### src/rtl/cpu_multicycle_if.sv
// Instruction and data memory req/ack bus of the multicycle core.
// The core drives requests through the master modport; memories use slave.
interface cpu_multicycle_if #(
    parameter int unsigned DATA_W = 8,
    parameter int unsigned ADDR_W = 8
);
    logic              imem_req;
    logic [ADDR_W-1:0] imem_addr;
    logic              imem_ack;
    logic [15:0]       imem_rdata;
    logic              dmem_req;
    logic              dmem_we;
    logic [ADDR_W-1:0] dmem_addr;
    logic [DATA_W-1:0] dmem_wdata;
    logic              dmem_ack;
    logic [DATA_W-1:0] dmem_rdata;

    modport master (
        output imem_req, imem_addr, dmem_req, dmem_we, dmem_addr, dmem_wdata,
        input  imem_ack, imem_rdata, dmem_ack, dmem_rdata
    );

    modport slave (
        input  imem_req, imem_addr, dmem_req, dmem_we, dmem_addr, dmem_wdata,
        output imem_ack, imem_rdata, dmem_ack, dmem_rdata
    );
endinterface

### src/rtl/cpu_multicycle.sv
// 4-register load/store CPU executing a 16-bit ISA through a
// FETCH/DECODE/EXEC/MEM/WB state machine with req/ack memories.
module cpu_multicycle #(
    parameter int unsigned DATA_W = 8,
    parameter int unsigned ADDR_W = 8
) (
    input  logic              clk,
    input  logic              reset,
    cpu_multicycle_if.master  bus,
    output logic              halted,
    output logic [ADDR_W-1:0] debug_pc,
    output logic [DATA_W-1:0] debug_alu_result,
    output logic [2:0]        debug_state
);
    typedef enum logic [2:0] {
        StInit   = 3'd0,
        StFetch  = 3'd1,
        StDecode = 3'd2,
        StExec   = 3'd3,
        StMem    = 3'd4,
        StWb     = 3'd5,
        StHalt   = 3'd6
    } state_e;

    localparam logic [3:0] OpLdi = 4'h1;
    localparam logic [3:0] OpAdd = 4'h2;
    localparam logic [3:0] OpSub = 4'h3;
    localparam logic [3:0] OpAnd = 4'h4;
    localparam logic [3:0] OpOr  = 4'h5;
    localparam logic [3:0] OpXor = 4'h6;
    localparam logic [3:0] OpNot = 4'h7;
    localparam logic [3:0] OpShl = 4'h8;
    localparam logic [3:0] OpLd  = 4'h9;
    localparam logic [3:0] OpSt  = 4'hA;
    localparam logic [3:0] OpBeq = 4'hB;
    localparam logic [3:0] OpBz  = 4'hC;
    localparam logic [3:0] OpJmp = 4'hD;
    localparam logic [3:0] OpHlt = 4'hF;

    state_e            state_q;
    logic [ADDR_W-1:0] pc_q;
    logic [15:0]       ir_q;
    logic [DATA_W-1:0] a_q, b_q, alu_q, mdr_q;
    logic [DATA_W-1:0] regs_q [4];
    logic              taken_q;

    logic [3:0]        op;
    logic [1:0]        rd, rs;
    logic [DATA_W-1:0] imm_data;
    logic [ADDR_W-1:0] imm_addr;
    logic              is_mem, is_alu, writes_rd;
    logic [DATA_W-1:0] alu_d;
    logic              taken_d;

    assign op        = ir_q[15:12];
    assign rd        = ir_q[11:10];
    assign rs        = ir_q[9:8];
    assign imm_data  = DATA_W'(ir_q[7:0]);
    assign imm_addr  = ADDR_W'(ir_q[7:0]);
    assign is_mem    = (op == OpLd) || (op == OpSt);
    assign is_alu    = (op >= OpLdi) && (op <= OpShl);
    assign writes_rd = is_alu || (op == OpLd);

    always_comb begin
        alu_d = a_q;
        case (op)
            OpLdi:   alu_d = imm_data;
            OpAdd:   alu_d = a_q + b_q;
            OpSub:   alu_d = a_q - b_q;
            OpAnd:   alu_d = a_q & b_q;
            OpOr:    alu_d = a_q | b_q;
            OpXor:   alu_d = a_q ^ b_q;
            OpNot:   alu_d = ~b_q;
            OpShl:   alu_d = a_q << 1;
            default: alu_d = a_q;
        endcase
    end

    always_comb begin
        taken_d = 1'b0;
        case (op)
            OpBeq:   taken_d = (a_q == b_q);
            OpBz:    taken_d = (a_q == '0);
            OpJmp:   taken_d = 1'b1;
            default: taken_d = 1'b0;
        endcase
    end

    always_ff @(posedge clk or posedge reset) begin
        if (reset) begin
            state_q <= StInit;
            pc_q    <= '0;
            ir_q    <= '0;
            a_q     <= '0;
            b_q     <= '0;
            alu_q   <= '0;
            mdr_q   <= '0;
            taken_q <= 1'b0;
            for (int i = 0; i < 4; i++) regs_q[i] <= '0;
        end else begin
            unique case (state_q)
                StInit: state_q <= StFetch;
                StFetch: begin
                    if (bus.imem_ack) begin
                        ir_q    <= bus.imem_rdata;
                        state_q <= StDecode;
                    end
                end
                StDecode: begin
                    a_q     <= regs_q[rd];
                    b_q     <= regs_q[rs];
                    state_q <= StExec;
                end
                StExec: begin
                    // Only ALU/LDI ops update the visible ALU result.
                    if (is_alu) alu_q <= alu_d;
                    taken_q <= taken_d;
                    if (op == OpHlt)  state_q <= StHalt;
                    else if (is_mem)  state_q <= StMem;
                    else              state_q <= StWb;
                end
                StMem: begin
                    if (bus.dmem_ack) begin
                        if (op == OpLd) mdr_q <= bus.dmem_rdata;
                        state_q <= StWb;
                    end
                end
                StWb: begin
                    if (writes_rd) regs_q[rd] <= (op == OpLd) ? mdr_q : alu_q;
                    pc_q    <= taken_q ? imm_addr : pc_q + ADDR_W'(1);
                    state_q <= StFetch;
                end
                StHalt:  state_q <= StHalt;
                default: state_q <= StInit;
            endcase
        end
    end

    // Bus outputs depend only on the registered state, so async reset drops them at once.
    assign bus.imem_req   = (state_q == StFetch);
    assign bus.imem_addr  = pc_q;
    assign bus.dmem_req   = (state_q == StMem);
    assign bus.dmem_we    = bus.dmem_req && (op == OpSt);
    assign bus.dmem_addr  = bus.dmem_req ? imm_addr : '0;
    assign bus.dmem_wdata = bus.dmem_req ? b_q : '0;

    assign halted           = (state_q == StHalt);
    assign debug_pc         = pc_q;
    assign debug_alu_result = alu_q;
    assign debug_state      = state_q;
endmodule
### src/flat_wrapper.sv
// flat-port wrapper written by rule: the top's interface ports become plain ports
module cpu_multicycle_flat 
#(
    parameter int unsigned DATA_W = 8,
    parameter int unsigned ADDR_W = 8
)
  (clk, reset, halted, debug_pc, debug_alu_result, debug_state, bus_imem_req, bus_imem_addr, bus_dmem_req, bus_dmem_we, bus_dmem_addr, bus_dmem_wdata, bus_imem_ack, bus_imem_rdata, bus_dmem_ack, bus_dmem_rdata);
  cpu_multicycle_if #(.DATA_W(DATA_W), .ADDR_W(ADDR_W)) bus_i ();
  input  logic clk;
  input  logic reset;
  output logic halted;
  output logic [ADDR_W-1:0] debug_pc;
  output logic [DATA_W-1:0] debug_alu_result;
  output logic [2:0] debug_state;
  output wire logic [$bits(bus_i.imem_req)-1:0] bus_imem_req;
  output wire logic [$bits(bus_i.imem_addr)-1:0] bus_imem_addr;
  output wire logic [$bits(bus_i.dmem_req)-1:0] bus_dmem_req;
  output wire logic [$bits(bus_i.dmem_we)-1:0] bus_dmem_we;
  output wire logic [$bits(bus_i.dmem_addr)-1:0] bus_dmem_addr;
  output wire logic [$bits(bus_i.dmem_wdata)-1:0] bus_dmem_wdata;
  input wire logic [$bits(bus_i.imem_ack)-1:0] bus_imem_ack;
  input wire logic [$bits(bus_i.imem_rdata)-1:0] bus_imem_rdata;
  input wire logic [$bits(bus_i.dmem_ack)-1:0] bus_dmem_ack;
  input wire logic [$bits(bus_i.dmem_rdata)-1:0] bus_dmem_rdata;
  assign bus_imem_req = bus_i.imem_req;
  assign bus_imem_addr = bus_i.imem_addr;
  assign bus_dmem_req = bus_i.dmem_req;
  assign bus_dmem_we = bus_i.dmem_we;
  assign bus_dmem_addr = bus_i.dmem_addr;
  assign bus_dmem_wdata = bus_i.dmem_wdata;
  assign bus_i.imem_ack = bus_imem_ack;
  assign bus_i.imem_rdata = bus_imem_rdata;
  assign bus_i.dmem_ack = bus_dmem_ack;
  assign bus_i.dmem_rdata = bus_dmem_rdata;
  cpu_multicycle #(.DATA_W(DATA_W), .ADDR_W(ADDR_W)) u_core (.clk(clk), .reset(reset), .bus(bus_i), .halted(halted), .debug_pc(debug_pc), .debug_alu_result(debug_alu_result), .debug_state(debug_state));
endmodule
### config.mk
export PLATFORM = ihp-sg13g2
export DESIGN_NAME = cpu_multicycle_flat
export DESIGN_NICKNAME = d
export VERILOG_FILES = /design/src/rtl/cpu_multicycle_if.sv /design/src/rtl/cpu_multicycle.sv /design/src/flat_wrapper.sv
export SDC_FILE = /design/constraint.sdc
export NUM_CORES = 1
export LEC_CHECK = 0
export BUFFER_PORTS_ARGS = -buffer_cell sg13g2_buf_2
export CAP_MARGIN = 20
export CORE_MARGIN = 20
export CORE_UTILIZATION = 55
export DETAILED_ROUTE_END_ITERATION = 10
export HOLD_SLACK_MARGIN = 0.08
export PLACE_DENSITY = 0.87
export SLEW_MARGIN = 20
export SYNTH_ARGS = -nofsm -noshare
export SYNTH_HDL_FRONTEND = slang
export SYNTH_SLANG_ARGS = --single-unit
### constraint.sdc
create_clock -name clk -period 2.6 [get_ports clk]
set_input_delay 0.39 -clock clk [delete_from_list [all_inputs] [get_ports clk]]
set_output_delay 0.39 -clock clk [all_outputs]
set_load 0.01 [all_outputs]
Word-level counts from Yosys, hierarchy flattened
Cells that the tools add are included.
{"block": "op_classes", "add_sub_neg": 3, "n_lt_le_gt_ge": 5, "eq_ne": 23, "muxes": 20, "n_bitwise": 6, "reduce_logical": 13}
{"cell": "8-bit 2-to-1 mux", "count": 9}
{"cell": "8-bit one-hot mux with 8 select lines", "count": 1}
{"cell": "8-bit binary-select mux with 2-bit select", "count": 2}
{"cell": "32-bit bitwise mux", "count": 1}
{"cell": "4-bit equality test, second input constant", "count": 7}
{"cell": "3-bit one-hot mux with 6 select lines", "count": 1}
{"cell": "8-bit demux with 2-bit select", "count": 1}
{"cell": "4-bit by 3-bit equality test with 1-bit output, second input constant", "count": 4}
{"cell": "3-bit equality test, second input constant", "count": 3}
{"cell": "3-bit 2-to-1 mux", "count": 3}
{"cell": "8-bit by 1-bit adder with 8-bit output, second input constant", "count": 1}
{"cell": "8-bit adder", "count": 1}
{"cell": "8-bit AND", "count": 1}
{"cell": "4-bit by 2-bit equality test with 1-bit output, second input constant", "count": 2}
{"cell": "8-bit equality test", "count": 1}
{"cell": "8-bit zero test", "count": 1}
{"cell": "8-bit NOT", "count": 1}
{"cell": "8-bit OR", "count": 1}
{"cell": "2-bit AND reduction", "count": 4}
{"cell": "8-bit subtractor", "count": 1}
{"cell": "8-bit bitwise XOR", "count": 1}
{"cell": "3-bit by 2-bit equality test with 1-bit output, second input constant", "count": 2}
{"cell": "3-bit >= comparator, second input constant", "count": 2}
{"cell": "2-bit NOT with 3-bit output", "count": 2}
{"cell": "14 further kinds", "count": 17}
{"block": "totals", "regBits": 92, "in_bits": 28, "output_inout_bits": 47, "word_cells": 82}

Logic depth before layout (Yosys ltp)
{"block": "depth", "word_depth": 6, "depth_mapped": 10}

Least setup slack after synthesis
No wires, ideal clock.
{"block": "synth_timing", "path_kind": "flip-flop to output port", "from": "reg u_core.state_q[0], in the netlist u_core.debug_state[0]", "to": "out bus_dmem_addr[0]", "arrival_ns": 0.869, "t_required_ns": 2.210, "path_slack_ns": 1.341, "path_stages_with_launch": 6, "n_path_buf": 2, "cell_sequence": "dfrbpq_1 -> buf_2 -> nand2b_1 -> nor2_2 -> buf_1 -> and2_1"}
{"block": "synth_via", "elab_chain_cells": 2}
{"item": "start: declaration", "line_no": "cpu_multicycle.sv:40", "source": "state_e state_q;"}
{"item": "start signal: assignment", "line_no": "cpu_multicycle.sv:91", "source": "state_q <= StInit;"}
{"item": "start signal: assignment", "line_no": "cpu_multicycle.sv:102", "source": "StInit: state_q <= StFetch;"}
{"item": "start signal: assignment", "line_no": "cpu_multicycle.sv:106", "source": "state_q <= StDecode;"}
{"item": "3-bit equality test", "line_no": "cpu_multicycle.sv:142", "source": "assign bus.dmem_req = (state_q == StMem);"}
{"item": "net bus_dmem_req", "line_no": "flat_wrapper.sv:17", "source": "output wire logic [$bits(bus_i.dmem_req)-1:0] bus_dmem_req;"}
{"item": "8-bit 2-to-1 mux", "line_no": "cpu_multicycle.sv:144", "source": "assign bus.dmem_addr = bus.dmem_req ? imm_addr : '0;"}
{"item": "end: declaration", "line_no": "flat_wrapper.sv:19", "source": "output wire logic [$bits(bus_i.dmem_addr)-1:0] bus_dmem_addr;"}
The timed path passes the listed nets, and every way through them passes these cells.

Final worst setup path
{"block": "layout_timing", "from": "reg u_core.state_q[0], in the netlist u_core.debug_state[0]", "to": "out bus_dmem_addr[5]"}
{"block": "layout_via", "elab_chain_cells": 2}
{"item": "3-bit equality test", "line_no": "cpu_multicycle.sv:142"}
{"item": "8-bit 2-to-1 mux", "line_no": "cpu_multicycle.sv:144"}
No other way between the ends.

==> results.cfg <==
[placement]
port_buffers = 74
routabilityCongestion = 0.5719
dpl.hpwl_um = 17120

[cts]
cts_max_level = 4
clock_latency_ns = 0.34
cts_setup_buffers = 0
postCtsResizedCells = 0
ctsLongestPathBuffers = 2
clk_pin_slew_ns = 0.04
cts_tree = built
postCtsHoldBufs = 0
cts_buffers = 17
cts_root_buf = buf_4
cts_sinks = 92

[die]
die_area_sq_um = 31560
coreArea_sq_um = 18160
nWellTaps = 0
die_w_um = 177.7
io-pin-count = 75
initial_core_util_pct = 57.38
fp.dieH_um = 177.7
rows = 35

[finish]
final_nets = 715
diodes = 0
drive_gt1_share_pct = 14.66
utilization_pct = 61.90
area_delta_synth_final_pct = 7.869

[synthesis]
synth.top_cell.area_share_pct = 43.25
synth.net_count = 625
ys_top_cells_by_area = dfrbpq_1 (43%), mux2_1 (13%), mux4_1 (6.2%)
ys_seq_elements = 92
yosysUniqueCellTypes = 35
yosysSeqAreaShare_pct = 43.25
syn_inst = 597
syn_avg_cell_area_sq_um = 17.46
yosys.area.top_type = dfrbpq_1
ys.flop_type = dfrbpq_1
synth_area_sq_um = 10420
synth_warnings = 1

[routing]
drtIter0Drc = 404
avgViaCountPerCell = 7.226
ant_nets = 0
detail_route.wl_per_cell_um = 32.08
post-route-drc-count = 0
vias = 4979
first_pass_iters = 5
totalWireLength_um = 22100

[power_and_ir_drop]
vdd_ir_drop_max_v = 0.008632
p_switching_uw = 2129
pwr-share-comb_pct = 40.0
p_per_area_nw_per_um2 = 577.7
power_uw = 6494
p_int_uw = 4365
p_leak_uw = 0.5055
p_sw_share_pct = 32.78
pwr-share-clk_pct = 12.7
p_seq_share_pct = 47.4

[global_route]
antenna_found_initial = 0
gr-total-overflow = 0
grt_pass1_vias = 4786
grt_max_degree = 17
grt_usage_pct = 9.449
grt_pass1_wl_um = 33570

[timing]
max_slew.worst_pin.slew_ns = 0.6044
rsz0062_at_grt = no
slew_headroom_pct = 75.90
finalSetupTns_ns = 0
hold_viol_final = 0
whs_ns = 0.2105
drv_slew = 0
setup_viol = 0
fmaxAchievable_mhz = 504.3
drv_fanout = 1
finalCritPeriodShare_pct = 76.26
fin_crit_ns = 1.983
clock_skew_ns = 0.003672

[run_status]
status = finished with violations
failed_checks = max-fanout violations

[worst_hold_path]
min-delay-path-class = in -> reg
min_from = bus_imem_rdata[15]
min_to = u_core.ir_q[15]
hold_depth = 3

[worst_setup_path]
path_buf_inv = 4
path_common_cell = buf_1
r2r-start = u_core.ir_q[15]
critPathMaxFanout = 8
r2r_slack_ns = 0.76
cp_data_arrival_time_ns = 1.59
worstPathRequired_ns = 2.21
path_cells = buf_1 > nand2b_1 > nor2_2 > buf_1 > buf_1 > and2_1 > buf_2
r2r_end = u_core.mdr_q[0]
critPathSlowestCell = dfrbpq_1
crit_type = reg -> out
end_kind = output port
cp-start-kind = flop
cp_top_family = buffers and inverters
reg2reg_depth = 5
critPathMaxStageDelay_ns = 0.20

[job]
cap_violations = 0
Yosys cell counts, types with 8 or more instances:
| master | count |
|---|---|
| dfrbpq_1 | 92 |
| mux2_1 | 72 |
| o21ai_1 | 56 |
| nand2_1 | 40 |
| nor2_1 | 36 |
| a21oi_1 | 32 |
| buf_1 | 28 |
| and2_1 | 24 |
| a22oi_1 | 23 |
| nor3_1 | 22 |
| buf_2 | 17 |
| inv_1 | 17 |
| mux4_1 | 17 |
| nor2b_1 | 17 |
| nand2b_1 | 14 |
| nand3_1 | 13 |
| buf_4 | 12 |
| a221oi_1 | 8 |
| nor4_1 | 8 |
metrics by stage:
step                setup WS (ns)  std cells  cell area [sq um]
floorplan                  0.4139        597              10420
global placement           0.9457        668              10830
detailed placement         0.8749        668              10830
CTS                        0.6058        689              11240
global route               0.4410        689              11240
finish                     0.6172        689              11240
final cells by class:
class / instances / area, sq um
Multi-Input combinational cell: 425 / 5122
Inverter: 18 / 99.79
Clock buffer: 17 / 391.9
Clock inverter: 4 / 21.77
Timing Repair Buffer: 133 / 1100
Fill cell: 879 / 6920
Sequential cell: 92 / 4507
tightest hold or removal path: stages:
cell	delay (ns)
buf_2	0.06
nand2_1	0.03
o21ai_1	0.04
worst max-delay path by stage:
stage	startpoint	endpoint	slack (ns)	cells after the start
5_1_grt	u_core.debug_state[0]	bus_dmem_addr[6]	0.44	7
6_report	u_core.debug_state[0]	bus_dmem_addr[5]	0.62	7
4_1_cts	u_core.debug_state[0]	bus_dmem_addr[6]	0.61	7
3_5_place_dp	u_core.ir_q[15]	u_core.mdr_q[4]	0.87	5
3_3_place_gp	u_core.ir_q[15]	u_core.mdr_q[3]	0.95	5
2_1_floorplan	reset	u_core.a_q[0]	0.41	1
sequential cells by signal (all words and copies together), names as in the netlist:
signal / cells
u_core.a_q: 8
u_core.b_q: 8
u_core.bus.imem_addr: 8
u_core.debug_alu_result: 8
u_core.debug_state: 3
u_core.ir_q: 16
u_core.mdr_q: 8
u_core.regs_q: 32
u_core.taken_q: 1
cell usage in the layout, fill, tap and decap left out:
| master | Yosys | routed |
|---|---|---|
| and3_1 | 3 | 3 |
| nor4_1 | 8 | 8 |
| and2_1 | 24 | 24 |
| nor2b_1 | 17 | 17 |
| buf_1 | 28 | 59 |
| nand3_1 | 13 | 13 |
| a21oi_1 | 32 | 32 |
| a21o_1 | 1 | 1 |
| nand2b_1 | 14 | 14 |
| mux4_1 | 17 | 17 |
| nor2_2 | 4 | 4 |
| or3_1 | 1 | 1 |
| or2_1 | 6 | 6 |
| xnor2_1 | 7 | 7 |
| nand2_1 | 40 | 40 |
| buf_8 | 3 | 16 |
| mux2_2 | 2 | 2 |
| nand4_1 | 7 | 7 |
| nor2_1 | 36 | 36 |
| dfrbpq_1 | 92 | 92 |
| nor3_2 | 1 | 1 |
| inv_2 | 1 | 1 |
| buf_4 | 12 | 1 |
| nor3_1 | 22 | 22 |
| a22oi_1 | 23 | 23 |
| o21ai_1 | 56 | 56 |
| or2_2 | 1 | 1 |
| buf_2 | 17 | 74 |
| mux2_1 | 72 | 72 |
| xor2_1 | 7 | 7 |
| a221oi_1 | 8 | 8 |
| nand3b_1 | 2 | 2 |
| inv_1 | 17 | 21 |
| a21oi_2 | 1 | 1 |
cells by family (layout without fill, tap and decap cells):
logic type	after synthesis	in the layout	share of synthesized area [%]
AO/OA/AOI/OAI	121	121	11.43
XOR/XNOR	14	14	1.950
buffers and inverters	80	172	7.609
flip-flops	92	92	43.25
multiplexers	91	91	19.13
AND/OR/NAND/NOR	199	199	16.63
power by group through the flow:
| stage | combinational, uW | clock, uW | sequential (uW) |
|---|---|---|---|
| 2_1_floorplan | 2130 | 0 | 2900 |
| 3_3_place_gp | 2450 | 0 | 3060 |
| 3_5_place_dp | 2530 | 0 | 3080 |
| 4_1_cts | 2560 | 828 | 3070 |
| 5_1_grt | 2790 | 871 | 3130 |
| 6_report | 2600 | 823 | 3080 |
per-layer routing:
metal / routed length (um) / global-route usage (%) / vias up
Metal3: 9430 / 14.12 / 273
Metal1: - / - / 2380
Metal2: 11060 / 24.72 / 2309
Metal5: 108 / 0 / -
Metal4: 1498 / 0.2317 / 17
No activity file was read; power rests on OpenSTA's default activity.
